### src/rtl/coherence_bus_arbiter.sv
// Round-robin arbiter/sequencer for the shared MSI snoop bus; fills from the snooping cache or memory.
// Latency: gnt +1, done +3 (upgrade/c2c) or +3+MEM_LAT; no backpressure, owner holds req until done and dropping it aborts.
module coherence_bus_arbiter #(
  parameter int ADDR_W  = 9,
  parameter int DATA_W  = 32,
  parameter int MEM_LAT = 2
) (
  input  logic              clk,
  input  logic              rst_n,
  input  logic [1:0]        req,
  input  logic [1:0]        op0,
  input  logic [1:0]        op1,
  input  logic [ADDR_W-1:0] addr0,
  input  logic [ADDR_W-1:0] addr1,
  input  logic              snoop_found,
  input  logic [DATA_W-1:0] snoop_data,
  input  logic [DATA_W-1:0] mem_rdata,
  output logic [1:0]        gnt,
  output logic [1:0]        bus_op,
  output logic [ADDR_W-1:0] bus_addr,
  output logic              mem_rd,
  output logic [ADDR_W-1:0] mem_addr,
  output logic [1:0]        done,
  output logic [DATA_W-1:0] fill_data,
  output logic              fill_src,
  output logic              busy
);

  typedef enum logic [2:0] {IDLE, GRANT, SNOOP, MEM, DONE} state_t;

  typedef struct packed {
    logic [1:0]        op;
    logic [ADDR_W-1:0] addr;
  } txn_t;

  localparam logic [1:0] OP_UPGR = 2'b11;

  state_t            state, state_nxt;
  txn_t              txn;
  logic              owner;
  logic              ptr;
  logic [3:0]        cnt;
  logic              pick;
  logic              abort;
  logic              is_upgr;
  logic              mem_last;
  logic [1:0]        sel_op;
  logic [ADDR_W-1:0] sel_addr;

  assign pick     = (req == 2'b11) ? ptr : req[1];
  assign sel_op   = pick ? op1 : op0;
  assign sel_addr = pick ? addr1 : addr0;
  assign abort    = ~req[owner];
  assign is_upgr  = (txn.op == OP_UPGR);
  assign mem_last = (cnt == 4'(MEM_LAT - 1));

  always_ff @(posedge clk or negedge rst_n) begin
    if (!rst_n) state <= IDLE;
    else        state <= state_nxt;
  end

  always_comb begin
    state_nxt = state;
    gnt       = 2'b00;
    bus_op    = 2'b00;
    bus_addr  = '0;
    mem_rd    = 1'b0;
    mem_addr  = '0;
    done      = 2'b00;
    busy      = (state != IDLE);
    case (state)
      IDLE:  if (req != 2'b00) state_nxt = GRANT;
      GRANT: state_nxt = abort ? IDLE : SNOOP;
      SNOOP: begin
        if (abort)                         state_nxt = IDLE;
        else if (is_upgr || snoop_found)   state_nxt = DONE;
        else                               state_nxt = MEM;
      end
      MEM: begin
        if (cnt == 4'd0) begin
          mem_rd   = 1'b1;
          mem_addr = txn.addr;
        end
        if (abort)         state_nxt = IDLE;
        else if (mem_last) state_nxt = DONE;
      end
      DONE: begin
        done[owner] = 1'b1;
        state_nxt   = IDLE;
      end
      default: state_nxt = IDLE;
    endcase
    if (state != IDLE) begin
      gnt[owner] = 1'b1;
      bus_op     = txn.op;
      bus_addr   = txn.addr;
    end
  end

  // Op 00 is latched as an upgrade so the bus never shows the idle code mid-transaction.
  always_ff @(posedge clk or negedge rst_n) begin
    if (!rst_n) begin
      owner     <= 1'b0;
      ptr       <= 1'b0;
      txn       <= '0;
      cnt       <= 4'd0;
      fill_data <= '0;
      fill_src  <= 1'b0;
    end else begin
      case (state)
        IDLE: begin
          if (req != 2'b00) begin
            owner    <= pick;
            txn.op   <= (sel_op == 2'b00) ? OP_UPGR : sel_op;
            txn.addr <= sel_addr;
          end
        end
        GRANT: if (abort) ptr <= ~owner;
        SNOOP: begin
          if (abort) begin
            ptr <= ~owner;
          end else if (is_upgr) begin
            fill_src <= 1'b0;
          end else if (snoop_found) begin
            fill_data <= snoop_data;
            fill_src  <= 1'b1;
          end
        end
        MEM: begin
          if (abort) begin
            ptr <= ~owner;
            cnt <= 4'd0;
          end else if (mem_last) begin
            fill_data <= mem_rdata;
            fill_src  <= 1'b0;
            cnt       <= 4'd0;
          end else begin
            cnt <= cnt + 4'd1;
          end
        end
        DONE: ptr <= ~owner;
        default: ;
      endcase
    end
  end

endmodule
### config.mk
export PLATFORM = ihp-sg13g2
export DESIGN_NAME = coherence_bus_arbiter
export DESIGN_NICKNAME = d
export VERILOG_FILES = /design/src/rtl/coherence_bus_arbiter.sv
export SDC_FILE = /design/constraint.sdc
export NUM_CORES = 1
export LEC_CHECK = 0
export BUFFER_PORTS_ARGS = -buffer_cell sg13g2_buf_2
export CORE_UTILIZATION = 48
export DETAILED_ROUTE_END_ITERATION = 8
export PLACE_DENSITY = 0.81
export SYNTH_ARGS = -nofsm -noshare
export SYNTH_HDL_FRONTEND = slang
export SYNTH_SLANG_ARGS = --single-unit
### constraint.sdc
create_clock -name clk -period 1.41 [get_ports clk]
set_input_delay 0.0705 -clock clk [delete_from_list [all_inputs] [get_ports clk]]
set_output_delay 0.0705 -clock clk [all_outputs]
set_load 0.005 [all_outputs]
==> run_results.csv, run 1 <==
group,metric,value,unit
power_and_ir_drop,p_leak,289.1,nW
routing,drc,0,
timing,finalSetupViolCount,0,
routing,ant_nets,0,
yosys,synth-simple-area-share,0.1033,
timing,hold_viol,0,
timing,finClkSkew,0.003917,ns
yosys,yosysTopAreaCell,"dfrbpq_1",
placed_design,hpwl,9522,um
routing,wl_metal3,5855,um
clock_network,cts_buffer_depth,2,
critical_path,cp_slowest_stage_delay,0.24,ns
clock_network,cts_tree,"built",
floorplanning,row_count,27,
yosys,avgSynthCellArea,21.40,um2
run,maxCapViolCount,0,
cells_and_area,finalNetCount,509,
yosys,synth_xor_area_frac,0,
critical_path,cpMostUsedCell,"buf_2",
global_routing,grt.total_usage,0.08033,
yosys,ys_top_cells_by_area,"dfrbpq_1, mux2_1, nor2b_1",
routing,vias_per_cell,5.573,
critical_path,cp_top_family,"simple AND/OR/NAND/NOR gates",
global_routing,grt_max_degree,9,
critical_path,critPathRequiredTime,1.34,ns
critical_path,start_kind,"flop",
worst_hold_path,min_path_type,"primary input to asynchronous set/reset pin",
timing,relSlewSlack,0.8893,
cells_and_area,regArea,2596,um2
yosys,synth_comb_area_leader,"multiplexers",
yosys,synth_seq_area_share,0.4993,
floorplanning,dieHeight,139.1,um
power_and_ir_drop,power_density,885.0,nW/um2
routing,routedWlPerCell,27.49,um
clock_network,cts.sinks,53,
cells_and_area,drive_gt1_frac,0.4129,
timing,rsz0062_at_grt,"false",
global_routing,grt_pass1_wl,17170,um
critical_path,crit_arrival,1.21,ns
timing,fin_tns_setup,0,ns
cells_and_area,area_delta_synth_final,29.27,%
cells_and_area,num-fill-cells,527,
floorplanning,io_pins,150,
timing,hold_ws,0.03355,ns
outcome,status,"complete, no violations",
yosys,syn_inst,243,
global_routing,first_global_vias,2554,
global_routing,metal2_usage,0.1823,
critical_path,end_kind,"primary output",
cells_and_area,multi_input_area,2335,um2
global_routing,grt_util_metal4,0.0009648,
yosys,synth_mux_area_frac,0.2976,
floorplanning,n_tap_cell,0,
critical_path,path_buf_inv,2,
clock_network,h-tree-depth,3,
floorplanning,start_util,0.4914,
yosys,synth-compound-area-share,0.04814,
routing,wl,11520,um
floorplanning,dieArea,19340,um2
critical_path,cp_max_fo,8,
global_routing,grt-ovfl-total,0,
routing,metal2_length,5363,um
clock_network,cts_inserted_buffers,9,
yosys,ys.warnings.count,1,
yosys,syn-cell-area,5200,um2
timing,fmax,781.5,MHz
global_routing,use_metal3,0.1423,
yosys,synth_top_area_frac,0.4993,
placed_design,gp_congestion,0.5662,
routing,vias,2335,
timing,tightest_slew,0.2775,ns
clock_network,clk_pin_slew_worst_paths,0.05,ns
clock_network,clk_latency,0.23,ns
timing,post-route-period-util,0.9075,
routing,dr.pass1.iters,4,
clock_network,clk_root_buffer_cell,"buf_4",
yosys,synth_nets,334,
timing,drv_fanout,0,
timing,slew_viol_final,0,
cells_and_area,antenna_cells,0,
floorplanning,core-area,10580,um2
critical_path,worstSetupPathType,"flop to primary output",
global_routing,grt_busiest_layer,"Metal2",
placed_design,portBuffers,149,
critical_path,critical_path.slowest_cell,"and4_1",
power_and_ir_drop,ir_drop,0.009375,V
floorplanning,die_w,139.1,um
yosys,ys_types,29,
routing,drtIter0Drc,108,
yosys,ys_ff_latch,53,
yosys,ys.flop_type,"dfrbpq_1",
routing,wl_metal4,301,um
critical_path,crit_chain,"nor3_2, and4_1, buf_2, and2_1, buf_2",
global_routing,antenna_found_initial,0,
timing,finalCriticalPeriod,1.280,ns
==> area by class of cell <==
cell class | count | share of cell area
Clock inverter | 3 | 0.002429
Multi-Input combinational cell | 166 | 0.3474
Sequential cell | 53 | 0.3862
Clock buffer | 9 | 0.01943
Timing Repair Buffer | 178 | 0.2364
Inverter | 10 | 0.008097
==> per-stage QoR <==
stage               std cells  power [W]    util  instance area [um2]  setup WS [ns]
floorplan                 243   0.004542       -                 5200         0.3653
global placement          405   0.005368  0.6199                 6559         0.1969
detailed placement        405   0.005424  0.6199                 6559         0.1809
CTS                       417   0.005986  0.6337                 6706        0.02336
global route              419   0.006296  0.6353                 6722        0.01182
finish                    419   0.005949  0.6353                 6722         0.1304
==> logic make-up (layout without fill, tap and decap cells) <==
group	count (synthesis)	in the layout
multiplexers	85	85
AND/OR/NAND/NOR	57	57
flip-flops	53	53
AO/OA/AOI/OAI	24	24
buffers and inverters	24	200
==> power breakdown <==
| group | switching, W | total, W | internal (W) |
|---|---|---|---|
| sequential | 0.000297 | 0.00330 | 0.00301 |
| combinational | 0.000854 | 0.00210 | 0.00125 |
| clock | 0.000302 | 0.000544 | 0.000242 |
| total | 0.00145 | 0.00595 | 0.00450 |
==> final timing paths <==
path	endpoint	slack, ns	start	cells after the start
min in group clk	txn[9]	0.10	op1[0]	3
worst min register to register	txn[9]	0.32	txn[9]	2
max in group asynchronous	fill_data[19]	0.89	rst_n	3
worst max register to register	fill_data[23]	0.14	cnt[2]	5
worst max-delay path	mem_addr[7]	0.13	cnt[2]	5
worst min-delay path	txn[7]	0.03	rst_n	1
==> registers in the layout (all words and copies together) (netlist names) <==
signal,count
cnt,4
fill_data,32
fill_src,1
owner,1
ptr,1
state,3
txn,11
==> Yosys cell counts, types with 2 or more instances <==
master and number:
o21ai_1 9, mux2_1 82, inv_1 10, nor3_1 4
buf_8 4, a21o_1 4, buf_4 6, nor3_2 2
nor2_1 6, buf_1 2, nand2_1 7, and2_1 9
buf_2 2, nand3_1 6, nand3b_1 2, mux2_2 3
nor2b_1 13, dfrbpq_1 53, a221oi_1 2, nand2b_1 2
a21oi_1 7
==> layout by cell type (no fill, tap or decap) <==
master and n:
nor3_1 4, nor3_2 2, nand3_1 6, inv_1 13, buf_4 9, nand3b_1 2, o21ai_1 9, or4_1 1
and3_1 1, nor2b_1 13, buf_1 22, nor2b_2 1, a21oi_2 1, nand4_1 1, mux2_1 82, a21oi_1 7
a22oi_1 1, and2_1 9, nand2_1 7, mux2_2 3, and4_1 1, dfrbpq_1 53, buf_2 155, nand2_2 1
a221oi_1 2, nor2_1 6, nand2b_1 2, a21o_1 4, buf_8 1
==> per-layer routing <==
layer,part of all wire,up-vias
Metal1,-,1246
Metal2,0.47,1043
Metal3,0.51,46
Metal4,0.026,0
Metal5,0,-
==> timing repair <==
| item | in CTS | in global routing |
|---|---|---|
| hold buffers | 0 | 0 |
| resized for setup | 0 | 1 |
| setup buffers | 0 | 2 |
| setup endpoints to repair | 0 | 7 |
==> worst register-to-register path: cells and delay by family, from the launching register on <==
| family | cells | stage delay, ns |
|---|---|---|
| simple gates | 2 | 0.34 |
| mux | 1 | 0.19 |
| buf+inv | 1 | 0.20 |
| flops | 1 | 0.22 |
| compound gates | 1 | 0.20 |
Note: power is estimated with default switching activity, not from simulation.
==> run 2, diff against run 1 <==
- SETUP_SLACK_MARGIN: not set -> 0.4
==> run_results.csv, run 2 (same netlist as run 1, synthesis figures left out) <==
group,metric,value,unit
clock_network,clk_root_buffer_cell,"buf_4",
critical_path,worst-r2r-setup-slack,0.24,ns
cells_and_area,drive_gt1_frac,0.4913,
routing,wl_metal4,717,um
run,maxCapViolCount,0,
floorplanning,dieHeight,139.1,um
cells_and_area,top_register,"fill_data",
critical_path,crit_arrival,1.13,ns
critical_path,cp_max_fo,8,
floorplanning,dieArea,19340,um2
clock_network,cts_inserted_buffers,9,
clock_network,cts.sinks,53,
placed_design,gp_congestion,0.5664,
timing,relSlewSlack,0.9006,
timing,fin_tns_setup,0,ns
timing,rsz0062_at_grt,"true",
floorplanning,die_w,139.1,um
routing,drtIter0Drc,166,
routing,ant_nets,0,
power_and_ir_drop,power_density,921.6,nW/um2
critical_path,worstSetupPathType,"flop to primary output",
placed_design,portBuffers,149,
critical_path,cpMostUsedCell,"buf_2",
timing,finalSetupViolCount,0,
power_and_ir_drop,ir_drop,0.01346,V
critical_path,cp_slowest_stage_delay,0.21,ns
routing,vias_per_cell,5.616,
global_routing,grt-ovfl-total,0,
clock_network,h-tree-depth,3,
global_routing,grt.total_usage,0.08752,
critical_path,crit_chain,"nor3_2, buf_2, and4_2, buf_8, and2_1, buf_2",
cells_and_area,final_cell_mix,"buf_2, mux2_1, dfrbpq_1",
critical_path,start_kind,"flop",
routing,drc,0,
clock_network,cts_tree,"built",
timing,finClkSkew,0.005687,ns
floorplanning,start_util,0.4914,
timing,hold_viol,0,
routing,vias,2572,
timing,hold_ws,0.07989,ns
critical_path,end_kind,"primary output",
global_routing,antenna_found_initial,0,
routing,wl,13330,um
placed_design,hpwl,9998,um
cells_and_area,area_delta_synth_final,42.95,%
timing,fin_ws,0.2134,ns
global_routing,first_global_vias,2605,
power_and_ir_drop,seqPwrFrac,0.485,
power_and_ir_drop,switchingPower,0.001750,W
critical_path,critPathRequiredTime,1.34,ns
timing,drv_fanout,0,
cells_and_area,antenna_cells,0,
routing,metal2_length,6555,um
routing,routedWlPerCell,29.11,um
power_and_ir_drop,power_frac_comb,0.426,
outcome,status,"complete, no violations",
clock_network,cts-hold-fix-buffers,0,
cells_and_area,final_common_cell,"buf_2",
timing,finalCriticalPeriod,1.197,ns
placed_design,pre_cts_slack,0.2016,ns
power_and_ir_drop,p_leak,265.3,nW
cells_and_area,largest_reg_flops,32,
global_routing,grt_pass1_wl,18750,um
floorplanning,row_count,27,
power_and_ir_drop,p_sw_frac,0.2554,
power_and_ir_drop,internal_power,0.005101,W
critical_path,critical_path.slowest_cell,"dfrbpq_2",
routing,wl_metal3,6059,um
clock_network,cts_buffer_depth,2,
floorplanning,n_tap_cell,0,
clock_network,clk_pin_slew_worst_paths,0.05,ns
cells_and_area,finalNetCount,544,
floorplanning,core-area,10580,um2
cells_and_area,reg_top3,"fill_data (32), txn (11), cnt (4)",
timing,slew_viol_final,0,
power_and_ir_drop,p_clk_frac,0.089,
worst_hold_path,min_path_type,"primary input to asynchronous set/reset pin",
timing,post-route-period-util,0.8487,
timing,tightest_slew,0.2492,ns
routing,dr.pass1.iters,4,
clock_network,clk_latency,0.23,ns
global_routing,grt_max_degree,9,
floorplanning,io_pins,150,
timing,fmax,835.7,MHz
cells_and_area,fin_util,0.7025,
-- run 2: critical path, delay by kind of cell, from the launching register on --
kind | cells | cell delay (ns)
DFF | 1 | 0.21
and+or+nand+nor | 3 | 0.41
buffers and inverters | 3 | 0.28
-- run 2: metrics by stage --
stage / power [W] / cell area, um2 / instances
floorplan: 0.004545 / 5202 / 243
global placement: 0.005363 / 6555 / 406
detailed placement: 0.005440 / 6555 / 406
CTS: 0.006266 / 7022 / 440
global route: 0.007198 / 7434 / 458
finish: 0.006851 / 7434 / 458
-- run 2: per-layer routing --
layer,global-route usage,vias to the layer above,part of all wire
Metal5,0,-,0
Metal4,0.004342,0,0.054
Metal3,0.1426,90,0.45
Metal2,0.2118,1159,0.49
Metal1,-,1323,-
-- run 2: final timing paths --
kind,startpoint,endpoint,cells past startpoint
min in group clk,op1[0],txn[9],3
worst min-delay path,rst_n,txn[3],1
worst max-delay path,cnt[1],mem_addr[3],6
worst min register to register,fill_src,fill_src,2
max in group asynchronous,rst_n,fill_data[7],3
worst max register to register,cnt[1],fill_data[28],7
-- run 2: power groups by stage --
stage          Combinational, W  Clock [W]  Sequential (W)
3_3_place_gp            0.00204          0         0.00332
4_1_cts                 0.00233   0.000620         0.00331
5_1_grt                 0.00313   0.000681         0.00339
2_1_floorplan           0.00128          0         0.00326
6_report                0.00292   0.000607         0.00332
3_5_place_dp            0.00211          0         0.00333
-- run 2: repair_timing --
| item | 4_1_cts | 5_1_grt |
|---|---|---|
| resized for setup | 35 | 44 |
| endpoints found under the hold margin | 0 | 0 |
| setup buffers | 18 | 18 |
| pin swaps | 4 | 10 |
| endpoints found under the setup margin | 59 | 77 |
| gates cloned | 0 | 0 |
-- run 2: cell type report --
class                           count  area [um2]
Clock inverter                      3       16.33
Inverter                           10       67.13
Sequential cell                    53        2609
Clock buffer                       13       159.7
Timing Repair Buffer              213        2161
Multi-Input combinational cell    166        2420
Fill cell                         462        3148
==> run 3, diff against run 2 <==
- ABC_AREA: not set -> 1
- CORE_UTILIZATION: 48 -> 50
- PLACE_DENSITY: 0.81 -> 0.82
- clock period: 1.41 -> 1.15 ns (I/O delays scaled with it)
==> run_results.csv, run 3 <==
group,metric,value,unit
outcome,status,"complete, no violations",
critical_path,crit_arrival,1.22,ns
cells_and_area,regArea,2611,um2
yosys,synth-compound-area-share,0.04073,
timing,hold_viol,0,
floorplanning,io_pins,150,
placed_design,hpwl,11530,um
yosys,synth-simple-area-share,0.4445,
yosys,ys.flop_type,"dfrbpq_1",
clock_network,cts-hold-fix-buffers,0,
timing,relSlewSlack,0.9078,
floorplanning,dieArea,20340,um2
timing,hold_ws,0.03141,ns
yosys,syn_inst,428,
power_and_ir_drop,power_frac_comb,0.469,
clock_network,cts_inserted_buffers,9,
yosys,avgSynthCellArea,13.53,um2
critical_path,start_kind,"flop",
yosys,synth_seq_area_share,0.4483,
yosys,syn-cell-area,5792,um2
power_and_ir_drop,internal_power,0.006214,W
yosys,synth_xor_area_frac,0,
clock_network,clk_latency,0.24,ns
routing,drtIter0Drc,215,
power_and_ir_drop,power_density,1005,nW/um2
power_and_ir_drop,seqPwrFrac,0.449,
clock_network,cts.sinks,53,
yosys,ys_top_cells_by_area,"dfrbpq_1, nand2_1, nand2_2",
global_routing,antenna_found_initial,0,
cells_and_area,num-fill-cells,443,
yosys,yosysTopAreaCell,"dfrbpq_1",
timing,fmax,908.6,MHz
clock_network,h-tree-depth,3,
routing,wl,16370,um
cells_and_area,top_register,"fill_data",
timing,drv_fanout,0,
global_routing,first_global_vias,3560,
yosys,ys.warnings.count,1,
timing,post-route-period-util,0.9571,
clock_network,cts_tree,"built",
global_routing,grt-ovfl-total,0,
yosys,synth_top_area_frac,0.4483,
timing,finClkSkew,0.008505,ns
timing,finalCriticalPeriod,1.101,ns
global_routing,grt_pass1_wl,23390,um
power_and_ir_drop,p_leak,239.8,nW
placed_design,portBuffers,149,
timing,slew_viol_final,0,
power_and_ir_drop,p_clk_frac,0.082,
yosys,synth_most_common_cell,"nand2_1",
critical_path,critPathRequiredTime,1.27,ns
floorplanning,row_count,28,
timing,tightest_slew,0.2312,ns
yosys,ys_ff_latch,53,
floorplanning,die_w,142.6,um
timing,rsz0062_at_grt,"true",
cells_and_area,finalNetCount,765,
cells_and_area,drive_gt1_frac,0.5295,
yosys,ys_types,19,
routing,drc,0,
cells_and_area,area_delta_synth_final,54.42,%
floorplanning,start_util,0.5112,
cells_and_area,largest_reg_flops,32,
floorplanning,n_tap_cell,0,
timing,finalSetupViolCount,0,
critical_path,worstSetupPathType,"flop to flop",
cells_and_area,fin_util,0.7894,
routing,routedWlPerCell,24.15,um
placed_design,gp_congestion,0.5675,
cells_and_area,design_area,8943,um2
clock_network,cts_buffer_depth,2,
floorplanning,core-area,11330,um2
cells_and_area,final_common_cell,"buf_2",
routing,vias,3704,
cells_and_area,final_cell_mix,"buf_2, nand2_1, nand2_2",
routing,vias_per_cell,5.463,
power_and_ir_drop,ir_drop,0.01521,V
yosys,synth_comb_area_leader,"simple AND/OR/NAND/NOR gates",
cells_and_area,reg_top3,"fill_data (32), txn (11), cnt (4)",
run,maxCapViolCount,0,
global_routing,grt.total_usage,0.1029,
clock_network,clk_pin_slew_worst_paths,0.05,ns
placed_design,place_area,7334,um2
cells_and_area,multi_input_area,3017,um2
global_routing,grt_max_degree,9,
clock_network,clk_root_buffer_cell,"buf_4",
critical_path,cp_max_fo,8,
yosys,netlist_top_cells_count,"nand2_1, nand2_2, dfrbpq_1",
worst_hold_path,min_path_type,"primary input to asynchronous set/reset pin",
power_and_ir_drop,p_sw_frac,0.3085,
power_and_ir_drop,switchingPower,0.002772,W
yosys,synth_mux_area_frac,0,
floorplanning,dieHeight,142.6,um
critical_path,end_kind,"flop",
routing,ant_nets,0,
cells_and_area,antenna_cells,0,
yosys,synth_nets,519,
routing,dr.pass1.iters,4,
run 3: path summary, 6_finish.rpt:
path | startpoint | slack [ns] | depth (start not counted) | to
worst max register to register | state[1] | 0.05 | 8 | fill_data[19]
worst min register to register | fill_data[28] | 0.29 | 2 | fill_data[28]
worst max-delay path | state[1] | 0.05 | 8 | fill_data[19]
max in group asynchronous | rst_n | 0.69 | 3 | fill_data[27]
worst min-delay path | rst_n | 0.03 | 1 | txn[8]
min in group clk | addr1[2] | 0.03 | 3 | txn[2]
run 3: metal layers:
layer	global-route usage	vias to the layer above	wire, um
Metal5	0	-	0
Metal4	0.0002305	0	751
Metal3	0.1404	137	6228
Metal2	0.2886	1685	9393
Metal1	-	1882	-
run 3: worst max-delay path: stages, from the launching register on:
cell	delay (ns)
dfrbpq_2	0.23
inv_2	0.05
nor2_2	0.09
nand2_2	0.06
nor2_2	0.08
buf_4	0.13
buf_4	0.12
nand3_1	0.15
nand2_2	0.07
run 3: repair_timing:
item | CTS | global route
setup endpoints to repair | 79 | 79
gates resized for setup | 130 | 28
pin swaps | 39 | 19
setup buffers | 49 | 11
run 3: area by class of cell:
class,count,share of cell area
Multi-Input combinational cell,330,0.3374
Clock buffer,12,0.01704
Inverter,24,0.02110
Timing Repair Buffer,256,0.3307
Sequential cell,53,0.2919
Clock inverter,3,0.001826
run 3: power groups by stage:
stage	sequential, W	combinational [W]	clock [W]
floorplan	0.00398	0.00159	0
global placement	0.00400	0.00264	0
detailed placement	0.00404	0.00271	0
CTS	0.00401	0.00373	0.000739
global route	0.00410	0.00455	0.000823
finish	0.00404	0.00421	0.000738
run 3: cell families (layout without fill, tap and decap cells):
family	Yosys count	count (layout)
compound gates	26	26
flops	53	53
simple gates	304	304
buf+inv	45	295
run 3: metrics by stage:
step                      setup slack, ns    TNS [ns]  std cells  total power (W)
after floorplan                    0.2186           0        428         0.005568
after global placement            0.09128           0        602         0.006638
after detailed placement         -0.06324     -0.4658        603         0.006752
after CTS                          0.1144           0        667         0.008483
after global routing           -0.0008292  -0.0008292        678         0.009472
final                             0.04936           0        678         0.008986
